$ cat config.mk
export PLATFORM = ihp-sg13g2
export DESIGN_NAME = multicycle_ctrl
export DESIGN_NICKNAME = d
export VERILOG_FILES = /design/src/rtl/multicycle_ctrl.sv
export SDC_FILE = /design/constraint.sdc
export NUM_CORES = 1
export LEC_CHECK = 0
export BUFFER_PORTS_ARGS = -buffer_cell sg13g2_buf_2
export CORE_UTILIZATION = 54
export DETAILED_ROUTE_END_ITERATION = 10
export PLACE_DENSITY = 0.85
export RECOVER_POWER = 25
export SYNTH_ARGS = -nofsm -noshare
export SYNTH_HDL_FRONTEND = slang
export SYNTH_SLANG_ARGS = --single-unit
$ cat constraint.sdc
create_clock -name clk -period 3 [get_ports clk]
set_input_delay 0.15 -clock clk [delete_from_list [all_inputs] [get_ports clk]]
set_output_delay 0.15 -clock clk [all_outputs]
set_load 0.01 [all_outputs]
$ cat src/rtl/multicycle_ctrl.sv
// Multicycle control FSM: sequences fetch/decode/execute/memory/writeback for a
// small RISC-V subset and counts retired instructions.
module multicycle_ctrl #(
  parameter int CNT_W = 16
) (
  input  logic             clk,
  input  logic             rst_n,
  input  logic             start,
  input  logic             haltReq,
  input  logic [31:0]      ins,
  input  logic             zero,
  input  logic             memAck,
  output logic             PCWrite,
  output logic             IRWrite,
  output logic [1:0]       PCSel,
  output logic             RegWrite,
  output logic             ALUSrc,
  output logic             MemRead,
  output logic             MemWrite,
  output logic             MemToReg,
  output logic [2:0]       op,
  output logic [2:0]       state,
  output logic             busy,
  output logic             illegal,
  output logic [CNT_W-1:0] retired
);

  localparam logic [2:0] S_IDLE   = 3'd0;
  localparam logic [2:0] S_FETCH  = 3'd1;
  localparam logic [2:0] S_DECODE = 3'd2;
  localparam logic [2:0] S_EXEC   = 3'd3;
  localparam logic [2:0] S_MEM    = 3'd4;
  localparam logic [2:0] S_WB     = 3'd5;
  localparam logic [2:0] S_HALT   = 3'd6;

  localparam logic [6:0] OPC_R    = 7'h33;
  localparam logic [6:0] OPC_ADDI = 7'h13;
  localparam logic [6:0] OPC_LW   = 7'h03;
  localparam logic [6:0] OPC_SW   = 7'h23;
  localparam logic [6:0] OPC_BEQ  = 7'h63;
  localparam logic [6:0] OPC_JAL  = 7'h6F;

  localparam logic [2:0] ALU_AND = 3'b000;
  localparam logic [2:0] ALU_OR  = 3'b001;
  localparam logic [2:0] ALU_ADD = 3'b010;
  localparam logic [2:0] ALU_SUB = 3'b110;
  localparam logic [2:0] ALU_SLT = 3'b011;

  localparam logic [CNT_W-1:0] CNT_ONE = 1;

  logic [2:0]       state_q, state_d;
  logic [6:0]       opc_q;
  logic [2:0]       f3_q;
  logic             f7_q;
  logic             illegal_q, illegal_d;
  logic [CNT_W-1:0] retired_q;
  logic             decode_ok;
  logic [2:0]       alu_op;
  logic             alu_src;
  logic             unused_ins_bits;

  assign unused_ins_bits = ^{ins[31], ins[29:15], ins[11:7]};

  // Legality is judged on the live word in DECODE, the same cycle it is latched.
  always_comb begin
    decode_ok = 1'b0;
    case (ins[6:0])
      OPC_R: begin
        case (ins[14:12])
          3'b000, 3'b110, 3'b111, 3'b010: decode_ok = 1'b1;
          default:                         decode_ok = 1'b0;
        endcase
      end
      OPC_ADDI, OPC_LW, OPC_SW, OPC_BEQ, OPC_JAL: decode_ok = 1'b1;
      default: decode_ok = 1'b0;
    endcase
  end

  always_comb begin
    alu_op  = ALU_ADD;
    alu_src = 1'b0;
    case (opc_q)
      OPC_R: begin
        case (f3_q)
          3'b000:  alu_op = f7_q ? ALU_SUB : ALU_ADD;
          3'b110:  alu_op = ALU_OR;
          3'b111:  alu_op = ALU_AND;
          3'b010:  alu_op = ALU_SLT;
          default: alu_op = ALU_ADD;
        endcase
      end
      OPC_ADDI, OPC_LW, OPC_SW: alu_src = 1'b1;
      OPC_BEQ:                  alu_op  = ALU_SUB;
      default:                  alu_op  = ALU_ADD;
    endcase
  end

  always_comb begin
    state_d   = state_q;
    illegal_d = illegal_q;
    PCWrite   = 1'b0;
    IRWrite   = 1'b0;
    PCSel     = 2'b00;
    RegWrite  = 1'b0;
    ALUSrc    = 1'b0;
    MemRead   = 1'b0;
    MemWrite  = 1'b0;
    MemToReg  = 1'b0;
    op        = ALU_ADD;
    case (state_q)
      S_IDLE: if (start) state_d = S_FETCH;
      S_FETCH: begin
        IRWrite = 1'b1;
        state_d = S_DECODE;
      end
      S_DECODE: begin
        if (decode_ok) begin
          state_d = S_EXEC;
        end else begin
          state_d   = S_HALT;
          illegal_d = 1'b1;
        end
      end
      S_EXEC: begin
        op     = alu_op;
        ALUSrc = alu_src;
        case (opc_q)
          OPC_R, OPC_ADDI: state_d = S_WB;
          OPC_LW, OPC_SW:  state_d = S_MEM;
          OPC_BEQ: begin
            PCWrite = 1'b1;
            PCSel   = {1'b0, zero};
          end
          OPC_JAL: begin
            PCWrite = 1'b1;
            PCSel   = 2'b10;
          end
          default: begin
            state_d   = S_HALT;
            illegal_d = 1'b1;
          end
        endcase
      end
      S_MEM: begin
        op       = alu_op;
        ALUSrc   = alu_src;
        MemRead  = (opc_q == OPC_LW);
        MemWrite = (opc_q == OPC_SW);
        if (memAck) begin
          if (opc_q == OPC_LW) state_d = S_WB;
          else                 PCWrite = 1'b1;
        end
      end
      S_WB: begin
        op       = alu_op;
        ALUSrc   = alu_src;
        RegWrite = 1'b1;
        MemToReg = (opc_q == OPC_LW);
        PCWrite  = 1'b1;
      end
      S_HALT: state_d = S_HALT;
      default: begin
        state_d   = S_HALT;
        illegal_d = 1'b1;
      end
    endcase
    // Every retire cycle decides between stopping and fetching the next word.
    if (PCWrite) state_d = haltReq ? S_IDLE : S_FETCH;
  end

  always_ff @(posedge clk or negedge rst_n) begin
    if (!rst_n) begin
      state_q   <= S_IDLE;
      opc_q     <= 7'd0;
      f3_q      <= 3'd0;
      f7_q      <= 1'b0;
      illegal_q <= 1'b0;
      retired_q <= '0;
    end else begin
      state_q   <= state_d;
      illegal_q <= illegal_d;
      if (state_q == S_DECODE) begin
        opc_q <= ins[6:0];
        f3_q  <= ins[14:12];
        f7_q  <= ins[30];
      end
      if (PCWrite) retired_q <= retired_q + CNT_ONE;
    end
  end

  assign state   = state_q;
  assign busy    = (state_q >= S_FETCH) && (state_q <= S_WB);
  assign illegal = illegal_q;
  assign retired = retired_q;

endmodule

Word level (Yosys, flattened, before mapping)
Cells that the tools add are included.
{ "op_classes": {"bitwise": 1, "n_lt_le_gt_ge": 2, "eq_ne": 31, "n_mux": 30, "n_addsub": 1, "n_reduce_logical": 15} }
{ "op_table": {"columns": ["operator", "count"], "rows": [
  ["equality test 7 x 6 -> 1 bit, second input constant", 4],
  ["equality test 7 bit, second input constant", 4],
  ["equality test 3 bit, second input constant", 7],
  ["2-to-1 mux 3 bit", 7],
  ["case mux 3 bit (6 select lines)", 1],
  ["adder 16 x 1 -> 16 bit, second input constant", 1],
  ["equality test 7 x 2 -> 1 bit, second input constant", 2],
  ["equality test 7 x 5 -> 1 bit, second input constant", 2],
  ["2-to-1 mux 1 bit", 14],
  ["equality test 3 x 2 -> 1 bit, second input constant", 4],
  ["!= test 3 bit, second input constant", 4],
  ["case mux 3 bit (4 select lines)", 1],
  ["OR reduction 5 bit", 2],
  ["logical NOT 3 bit", 3],
  ["case mux 3 bit (3 select lines)", 1],
  ["!= test 2 bit, second input constant", 3],
  ["case mux 1 bit (3 select lines)", 2],
  ["case mux 3 bit (2 select lines)", 1],
  ["OR reduction 2 bit", 3],
  ["OR reduction 3 bit", 2],
  ["OR reduction 6 bit", 1],
  ["AND reduction 5 bit", 1],
  ["case mux 2 bit (2 select lines)", 1],
  ["OR reduction 4 bit", 1],
  ["other kinds (8)", 8]
]} }
{ "word_totals": {"regBits": 31, "in_bits": 38, "out_inout_bits": 33} }

Longest topological paths before layout
Gate-level depths: netlist of run 1.
{ "logic_depth": {"word_depth": 7, "ltp_mapped": 8} }

Worst setup path before layout of run 1
OpenSTA, ideal clock, no wires.
{ "synth_path": {"path_kind": "reg2reg", "from": "register state_q[2] (netlist: state[2])", "to": "register retired_q[14] (netlist: retired[14])", "period_less_slack_ns": 1.278, "required_time_ns": 2.876, "setup_ns": 0.124, "setup_slack_ns": 1.722, "path_buffers": 3, "stages_incl_launch_ff": 9, "arrival_ns": 1.155, "cell_sequence": "dfrbpq_1 buf_8 nand3b_1 nor4_2 a221oi_1 buf_4 buf_16 nor3_2 xor2_1"} }
{ "synth_via": {"elab_chain_cells": 2} }
{ "synth_rtl": {"columns": ["element", "line", "rtl"], "rows": [
  ["start, declared", "51", "logic [2:0] state_q, state_d;"],
  ["start signal, assigned", "180", "state_q <= state_d;"],
  ["equality test 3 bit / equality test 3 x 2 -> 1 bit (equally long branches)", "110", "case (state_q)"],
  ["case mux 1 bit (3 select lines) *", "110", null],
  ["end signal, assigned", "187", "if (PCWrite) retired_q <= retired_q + CNT_ONE;"],
  ["end, declared", "56", "logic [CNT_W-1:0] retired_q;"]
]} }
Mark *: on every way between the ends. The rest lies on a longest branch, timed or not.
A chain may end at the register's enable or synchronous reset.

Worst setup path after layout of run 1
{ "layout_path": {"from": "register opc_q[2]", "to": "register retired_q[3] (netlist: retired[3])"} }
{ "layout_via": {"elab_chain_cells": 4} }
{ "layout_rtl": {"columns": ["element", "line", "rtl"], "rows": [
  ["start, declared", "52", "logic [6:0] opc_q;"],
  ["start signal, assigned", "183", "opc_q <= ins[6:0];"],
  ["equality test 7 x 2 -> 1 bit / equality test 7 bit (equally long branches)", "150, 127", null],
  ["2-to-1 mux 1 bit / OR reduction 2 bit (equally long branches)", null, null],
  ["2-to-1 mux 1 bit (on tied branches)", "149, 127", null],
  ["case mux 1 bit (3 select lines) *", "110", null]
]} }
Marks and branches as above.

==> impl_metrics.json, run 1 <==
{
  "globalplace.congestion": 0.551,
  "die_w_um": 111,
  "grt_pass1_wl_mm": 8.65,
  "ir_worst_vdd_mv": 3.82,
  "max_freq_mhz": 579,
  "wire_per_inst_um": 23.8,
  "drv_fanout": 0,
  "fin_tns_setup_ps": 0,
  "required_ps": 3090,
  "ys.flop_type": "dfrbpq_1",
  "clk_pin_slew_ps": 40,
  "postSynthAreaPerCell_sq_um": 18.8,
  "fin_ws_ps": 1270,
  "use_metal3_pct": 10.5,
  "min_period_over_period_pct": 57.6,
  "slew_violations": 0,
  "powerDensity_nw_per_um2": 379,
  "internal-power_mw": 1.02,
  "synth_top_area_share_pct": 49.2,
  "syn-num-nets": 202,
  "hold_viol": 0,
  "die_height_um": 111,
  "ys_top_cells_by_area": "dfrbpq_1 49%, mux2_1 7.1%, xnor2_1 4.2%",
  "cts_made_buffers": 9,
  "layout-drive-gt1-share_pct": 25.6,
  "switching_power_mw": 0.352,
  "io_buffers": 49,
  "drt_wl_total_mm": 5.41,
  "antenna_left": 0,
  "place_ws_ps": 1280,
  "coreArea_sq_um": 5380,
  "die_area_sq_um": 12200,
  "clkPwrFrac_pct": 14.8,
  "reg2reg_setup_slack_ps": 1270,
  "leakage_nw": 131,
  "post_synth_instance_area_sq_um": 3090,
  "taps": 0,
  "viasPerCell": 6.02,
  "yosys_warnings": 1,
  "antenna_found_initial": 0,
  "ys_ff_latch": 31,
  "finalClockSkew_ps": 4.20,
  "grt_pass1_vias": 1436,
  "grt_busiest_layer": "Metal2",
  "path_class": "reg -> reg",
  "synthTopCellsByCount": "31 x dfrbpq_1, 12 x mux2_1",
  "placed_cell_area_sq_um": 3480,
  "drtPass1Iterations": 4,
  "cp-end-kind": "register",
  "start_util_pct": 57.4,
  "nNetsFinal": 266,
  "status": "finished, final reports clean",
  "cts_num_sinks": 31,
  "synth_top_cell_by_area": "dfrbpq_1",
  "yosysMostFrequentCell": "dfrbpq_1",
  "dp_hpwl_mm": 4.33,
  "grt_use_metal2_pct": 16.2,
  "std_cell_rows": 19,
  "switching_share_pct": 25.7,
  "hold_path_class": "in -> reg",
  "metal4_usage_pct": 0.0788,
  "clockBufferDepth": 2,
  "rsz0062_at_grt": "false",
  "cts_tree": "built",
  "holdWs_ps": 91.1,
  "vias": 1366,
  "p_seq_share_pct": 59.3,
  "synthCells": 164,
  "comb_power_share_pct": 25.9,
  "arrival_ps": 1820,
  "antenna_cells": 0,
  "h-tree-depth": 3,
  "area_delta_synth_final_pct": 17.0,
  "grt_overflow": 0,
  "insertion_delay_ps": 210,
  "max-cap-violations": 0,
  "crit_path_start_kind": "register",
  "yosysUniqueCellTypes": 29,
  "root_buffer": "buf_4",
  "synth_seq_area_share_pct": 49.2,
  "pin_count": 71,
  "worst_pin_slew_ps": 551,
  "worst-path-max-fanout": 8,
  "hold_buffers": 0,
  "cts.repair.resized": 0,
  "grt_use_total_pct": 6.50,
  "postLayoutCellArea_sq_um": 3610,
  "cts_setup_buffers": 0,
  "drtIter0Drc": 69,
  "slew_headroom_pct": 78.0,
  "period_needed_ps": 1730,
  "setup_viol": 0,
  "drc": 0,
  "grt_max_degree": 9
}
[cells in the final DEF, fill, tap and decap left out]
cell type / n
or2_1: 3
nor2_1: 9
and4_1: 5
nor3_1: 9
nand4_1: 2
a21o_1: 2
nor4_2: 2
buf_1: 14
a21oi_1: 5
o21ai_1: 5
buf_4: 9
mux2_1: 12
and3_1: 5
buf_2: 45
nor2b_1: 4
xnor2_1: 9
nand2b_1: 5
nand3b_1: 5
or4_1: 1
nand3_1: 9
inv_1: 9
nand2_1: 7
a221oi_1: 5
and2_1: 3
nor4_1: 2
dfrbpq_1: 31
nor3_2: 2
xor2_1: 8
[power groups by stage]
stage          registers [mW]  clock network (mW)  logic (mW)
3_5_place_dp            0.816                   0       0.352
3_3_place_gp            0.816                   0       0.347
2_1_floorplan           0.798                   0       0.283
5_1_grt                 0.826               0.224       0.389
4_1_cts                 0.811               0.208       0.355
6_report                0.811               0.203       0.354
[path summary, 6_finish.rpt]
path                                           endpoint                    start  cells after the start
min in group asynchronous        retired[7]$_DFFE_PN0P_                    rst_n                      1
worst max-delay path             retired[3]$_DFFE_PN0P_     opc_q[2]$_DFFE_PN0P_                      6
worst min-delay path               state[0]$_DFFE_PN0P_                  haltReq                      2
worst min register to register  retired[15]$_DFFE_PN0P_  retired[15]$_DFFE_PN0P_                      1
worst max register to register   retired[3]$_DFFE_PN0P_     opc_q[2]$_DFFE_PN0P_                      6
max in group asynchronous        retired[0]$_DFFE_PN0P_                    rst_n                      3
[flip-flops by register name (all words and copies together) (netlist names)]
signal,flops
opc_q,7
retired,16
f7_q,1
state,3
illegal,1
f3_q,3
[critical path: stages, from the launching register on]
cell and delay (ps):
dfrbpq_1 220, nor2_1 160, nand3_1 250, a221oi_1 520, buf_1 260, nand3b_1 120, xnor2_1 90
[stage by stage]
| stage | std cells | total power, mW | utilization [%] |
|---|---|---|---|
| 2_1_floorplan | 164 | 1.08 | - |
| 3_5_place_dp | 217 | 1.17 | 64.7 |
| 3_3_place_gp | 217 | 1.16 | 64.7 |
| 6_report | 227 | 1.37 | 67.1 |
| 5_1_grt | 227 | 1.44 | 67.1 |
| 4_1_cts | 227 | 1.37 | 67.3 |
[final cells by class]
class / instances / area (sq um)
multi-input combinational: 119 / 1400
inverter: 8 / 43.5
clock inverter: 1 / 5.44
fill: 267 / 1770
sequential: 31 / 1520
timing repair buffer: 59 / 510
clock buffer: 9 / 131
[cell families (layout without fill, tap and decap cells)]
| group | count (synthesis) | in the layout | share of synthesized area (%) |
|---|---|---|---|
| AOI/OAI and AO/OA | 17 | 17 | 6.11 |
| DFF | 31 | 31 | 49.2 |
| buffers and inverters | 14 | 77 | 5.35 |
| and+or+nand+nor | 73 | 73 | 24.3 |
| xor gates and xnor gates | 17 | 17 | 8.00 |
| muxes | 12 | 12 | 7.05 |
[routing by layer]
metal	routed length (um)	up-vias	part of all wire, %
Metal1	-	731	-
Metal2	2880	608	53
Metal3	2400	27	44
Metal4	133	0	2.5
Metal5	0	-	0
Power figures use the tool's default switching activity.
==> run 2, diff against run 1 <==
Settings changed: CORE_UTILIZATION 54 to 50, PLACE_DENSITY 0.85 to 0.79.
Clock period 3 ns to 1.7 ns, I/O delays scaled along.
==> impl_metrics.json, run 2 (synthesized netlist as in run 1, its figures left out) <==
{
  "crit_path_start_kind": "register",
  "hold_buffers": 0,
  "leakage_nw": 159,
  "die_w_um": 114,
  "max_freq_mhz": 675,
  "drv_fanout": 0,
  "coreArea_sq_um": 5910,
  "setup_viol": 0,
  "hold_path_class": "in -> reg",
  "grt_use_total_pct": 6.49,
  "slew_violations": 0,
  "h-tree-depth": 3,
  "vias": 1344,
  "drt_wl_total_mm": 5.66,
  "max_stage_delay_ps": 220,
  "antenna_found_initial": 0,
  "root_buffer": "buf_4",
  "globalplace.congestion": 0.483,
  "cts_tree": "built",
  "rsz0062_at_grt": "false",
  "grt_overflow": 0,
  "clockBufferDepth": 2,
  "critPathMostFrequentCell": "buf_1",
  "required_ps": 1800,
  "clk_pin_slew_ps": 40,
  "final_common_cell": "buf_2",
  "min_period_over_period_pct": 87.1,
  "critPathSlowestCell": "dfrbpq_1",
  "layout-drive-gt1-share_pct": 27.0,
  "die_height_um": 114,
  "slew_headroom_pct": 86.5,
  "area_delta_synth_final_pct": 18.1,
  "viasPerCell": 5.84,
  "wire_per_inst_um": 24.6,
  "metal2_length_mm": 3.18,
  "dp_hpwl_mm": 4.50,
  "largest_reg_flops": 16,
  "status": "finished, final reports clean",
  "max-cap-violations": 0,
  "taps": 0,
  "worst-path-max-fanout": 8,
  "nNetsFinal": 269,
  "worst_pin_slew_ps": 340,
  "nFillCells": 319,
  "io_buffers": 49,
  "insertion_delay_ps": 220,
  "cts_made_buffers": 9,
  "fin_tns_setup_ps": 0,
  "period_needed_ps": 1480,
  "drtPass1Iterations": 4,
  "cp-end-kind": "register",
  "arrival_ps": 1580,
  "die_area_sq_um": 12900,
  "wl_metal4_um": 58,
  "grt_pass1_wl_mm": 8.86,
  "path_class": "reg -> reg",
  "ir_worst_vdd_mv": 4.34,
  "drtIter0Drc": 120,
  "antenna_cells": 0,
  "std_cell_rows": 20,
  "powerDensity_nw_per_um2": 663,
  "drc": 0,
  "pin_count": 71,
  "p_total_mw": 2.42,
  "grt_max_degree": 9,
  "grt_pass1_vias": 1391,
  "crit_chain": "buf_1 -> nor2b_1 -> and4_1 -> a221oi_1 -> buf_1 -> buf_1 -> nand3b_1 -> xnor2_1",
  "mostFrequentLayoutCells": "48 x buf_2, 31 x dfrbpq_1, 13 x buf_1",
  "cts_num_sinks": 31,
  "finalClockSkew_ps": 3.92,
  "antenna_left": 0,
  "wl_metal3_mm": 2.42,
  "start_util_pct": 52.2,
  "hold_viol": 0
}
## run 2: cell types whose count changed in the layout (fill, tap and decap cells not counted), sizes merged
cell	before	now
buf	68	71
## run 2: path summary, 6_finish.rpt
kind	from	to	slack, ps	cells past startpoint
hold / removal	haltReq	state[0]$_DFFE_PN0P_	30	2
hold reg to reg	retired[15]$_DFFE_PN0P_	retired[15]$_DFFE_PN0P_	270	1
setup reg to reg	state[1]$_DFFE_PN0P_	retired[3]$_DFFE_PN0P_	220	8
min in group asynchronous	rst_n	opc_q[4]$_DFFE_PN0P_	190	1
setup / recovery	state[1]$_DFFE_PN0P_	retired[3]$_DFFE_PN0P_	220	8
max in group asynchronous	rst_n	retired[9]$_DFFE_PN0P_	1010	3
## run 2: worst max-delay path: cells and delay by family (launching register included)
| family | cells | cell delay [ps] |
|---|---|---|
| buffers and inverters | 3 | 500 |
| and+or+nand+nor | 3 | 470 |
| xor gates and xnor gates | 1 | 110 |
| DFF | 1 | 220 |
| AOI/OAI and AO/OA | 1 | 70 |
## run 2: metrics by stage
stage / hold WS, ps / setup WS [ps] / utilization [%] / area (sq um) / std cells
6_report: 29.9 / 219 / 61.6 / 3650 / 230
5_1_grt: 34.7 / 64.7 / 61.6 / 3650 / 230
4_1_cts: 27.2 / 146 / 61.3 / 3630 / 228
3_5_place_dp: 265 / 156 / 59.0 / 3490 / 218
3_3_place_gp: 257 / 202 / 59.0 / 3490 / 218
2_1_floorplan: 169 / 422 / - / 3090 / 164
## run 2: layer usage
metal   vias to the layer above  share of wire [%]  global-route usage [%]
Metal1                      739                  -                       -
Metal2                      590                 56                    16.9
Metal3                       15                 43                    9.88
Metal4                        0                1.0                       0
Metal5                        -                  0                       0
## run 2: power breakdown
group | total, mW | internal (mW) | switching (mW)
Combinational | 0.635 | 0.329 | 0.306
Clock | 0.356 | 0.195 | 0.161
Sequential | 1.43 | 1.27 | 0.154
## run 2: cell type report
cell class	instances	area [sq um]	area share, %
multi-input cells	119	1400	38.5
repair buffers	62	544	14.9
clock inverters	1	5.44	0.149
inverters	8	43.5	1.19
flip-flops and latches	31	1520	41.7
clock buffers	9	131	3.58
## run 2: timing repair
action                                  4_1_cts  5_1_grt
setup buffers                                 0        2
endpoints found under the setup margin        0        3
gates resized for setup                       0        0
==> run 3, diff against run 2 <==
==> constraint.sdc (replaced) <==
create_clock -name clk -period 1.7 [get_ports clk]
set_input_delay 0.255 -clock clk [delete_from_list [all_inputs] [get_ports clk]]
set_output_delay 0.255 -clock clk [all_outputs]
set_load 0.01 [all_outputs]
==> impl_metrics.json, run 3 (synthesized netlist as in run 1, its figures left out) <==
{
  "taps": 0,
  "crit_chain": "nand3b_1 -> buf_1 -> or4_1 -> o21ai_1 -> buf_2",
  "top_layer_used": "Metal5",
  "die_height_um": 114,
  "coreArea_sq_um": 5910,
  "hold_path_class": "in -> reg",
  "clockBufferDepth": 2,
  "antenna_cells": 0,
  "clk_pin_slew_ps": 40,
  "viasPerCell": 6.02,
  "std_cell_rows": 20,
  "layout-drive-gt1-share_pct": 26.5,
  "grt_overflow": 0,
  "cts_made_buffers": 9,
  "cts.repair.resized": 0,
  "pin_count": 71,
  "hold_viol": 0,
  "cp-end-kind": "output port",
  "antenna_left": 0,
  "antenna_found_initial": 0,
  "required_ps": 1440,
  "h-tree-depth": 3,
  "die_area_sq_um": 12900,
  "area_delta_synth_final_pct": 17.9,
  "drt_wl_total_mm": 5.55,
  "worst_pin_slew_ps": 331,
  "crit_path_start_kind": "register",
  "drtPass1Iterations": 4,
  "slew_violations": 0,
  "die_w_um": 114,
  "critPathTopFamily": "simple AND/OR/NAND/NOR gates",
  "critPathSlowestCell": "or4_1",
  "rsz0062_at_grt": "false",
  "slew_headroom_pct": 86.8,
  "max-cap-violations": 0,
  "root_buffer": "buf_4",
  "fin_tns_setup_ps": 0,
  "grt_max_degree": 9,
  "largest_reg_flops": 16,
  "io_buffers": 49,
  "stdcell_count": 230,
  "wire_per_inst_um": 24.1,
  "hold_buffers": 0,
  "grt_use_total_pct": 6.29,
  "status": "finished, final reports clean",
  "path_class": "reg -> out",
  "grt_pass1_wl_mm": 8.94,
  "drtIter0Drc": 130,
  "period_needed_ps": 1510,
  "grt_pass1_vias": 1422,
  "insertion_delay_ps": 210,
  "dp_hpwl_mm": 4.48,
  "wl_metal4_um": 97,
  "cts_num_sinks": 31,
  "ir_worst_vdd_mv": 7.50,
  "metal2_length_mm": 3.04,
  "placed_cell_area_sq_um": 3500,
  "drv_fanout": 0,
  "nNetsFinal": 269,
  "max_stage_delay_ps": 260,
  "final_common_cell": "buf_2",
  "wl_metal3_mm": 2.41,
  "dp_cells": 220,
  "finalClockSkew_ps": 5.19,
  "place_ws_ps": 267,
  "globalplace.congestion": 0.485,
  "cts_setup_buffers": 0,
  "leakage_nw": 162,
  "start_util_pct": 52.2,
  "critPathBufInv": 2,
  "arrival_ps": 1260,
  "cts_tree": "built",
  "fin_ws_ps": 187,
  "setup_viol": 0,
  "min_period_over_period_pct": 89.0,
  "drc": 0,
  "vias": 1384,
  "postLayoutCellArea_sq_um": 3640,
  "mostFrequentLayoutCells": "48 x buf_2, 31 x dfrbpq_1, 14 x buf_1",
  "max_freq_mhz": 661,
  "powerDensity_nw_per_um2": 664,
  "worst-path-max-fanout": 6
}
## run 3: per-stage QoR
| stage | hold WS [ps] | util (%) | total power [mW] |
|---|---|---|---|
| after detailed placement | 270 | 59.2 | 2.07 |
| after floorplan | 281 | - | 1.91 |
| final | 197 | 61.5 | 2.41 |
| after CTS | 200 | 61.5 | 2.43 |
| after global placement | 266 | 59.2 | 2.05 |
| after global routing | 200 | 61.5 | 2.55 |
## run 3: where the power goes
group / switching [mW] / internal (mW)
clock network: 0.163 / 0.195
logic: 0.299 / 0.328
registers: 0.157 / 1.27
total: 0.619 / 1.80
## run 3: cell type report
cell class / instances / area [sq um]
clock buffer: 9 / 131
clock inverter: 1 / 5.44
fill: 313 / 2280
inverter: 8 / 43.5
multi-input combinational: 119 / 1400
sequential: 31 / 1520
timing repair buffer: 62 / 537
## run 3: metal layers
layer   GRT usage (%)  vias to the layer above
Metal1              -                      741
Metal2           16.4                      616
Metal3           9.62                       25
Metal4              0                        2
Metal5              0                        -
## run 3: final timing paths
check | startpoint | endpoint | slack (ps) | depth (start not counted)
max | state[2]$_DFFE_PN0P_ | PCWrite | 190 | 5
min | haltReq | state[0]$_DFFE_PN0P_ | 200 | 2
max reg2reg | opc_q[6]$_DFFE_PN0P_ | retired[6]$_DFFE_PN0P_ | 230 | 7
min reg2reg | retired[15]$_DFFE_PN0P_ | retired[15]$_DFFE_PN0P_ | 280 | 1
max in group asynchronous | rst_n | retired[15]$_DFFE_PN0P_ | 920 | 3
min in group asynchronous | rst_n | retired[14]$_DFFE_PN0P_ | 340 | 1
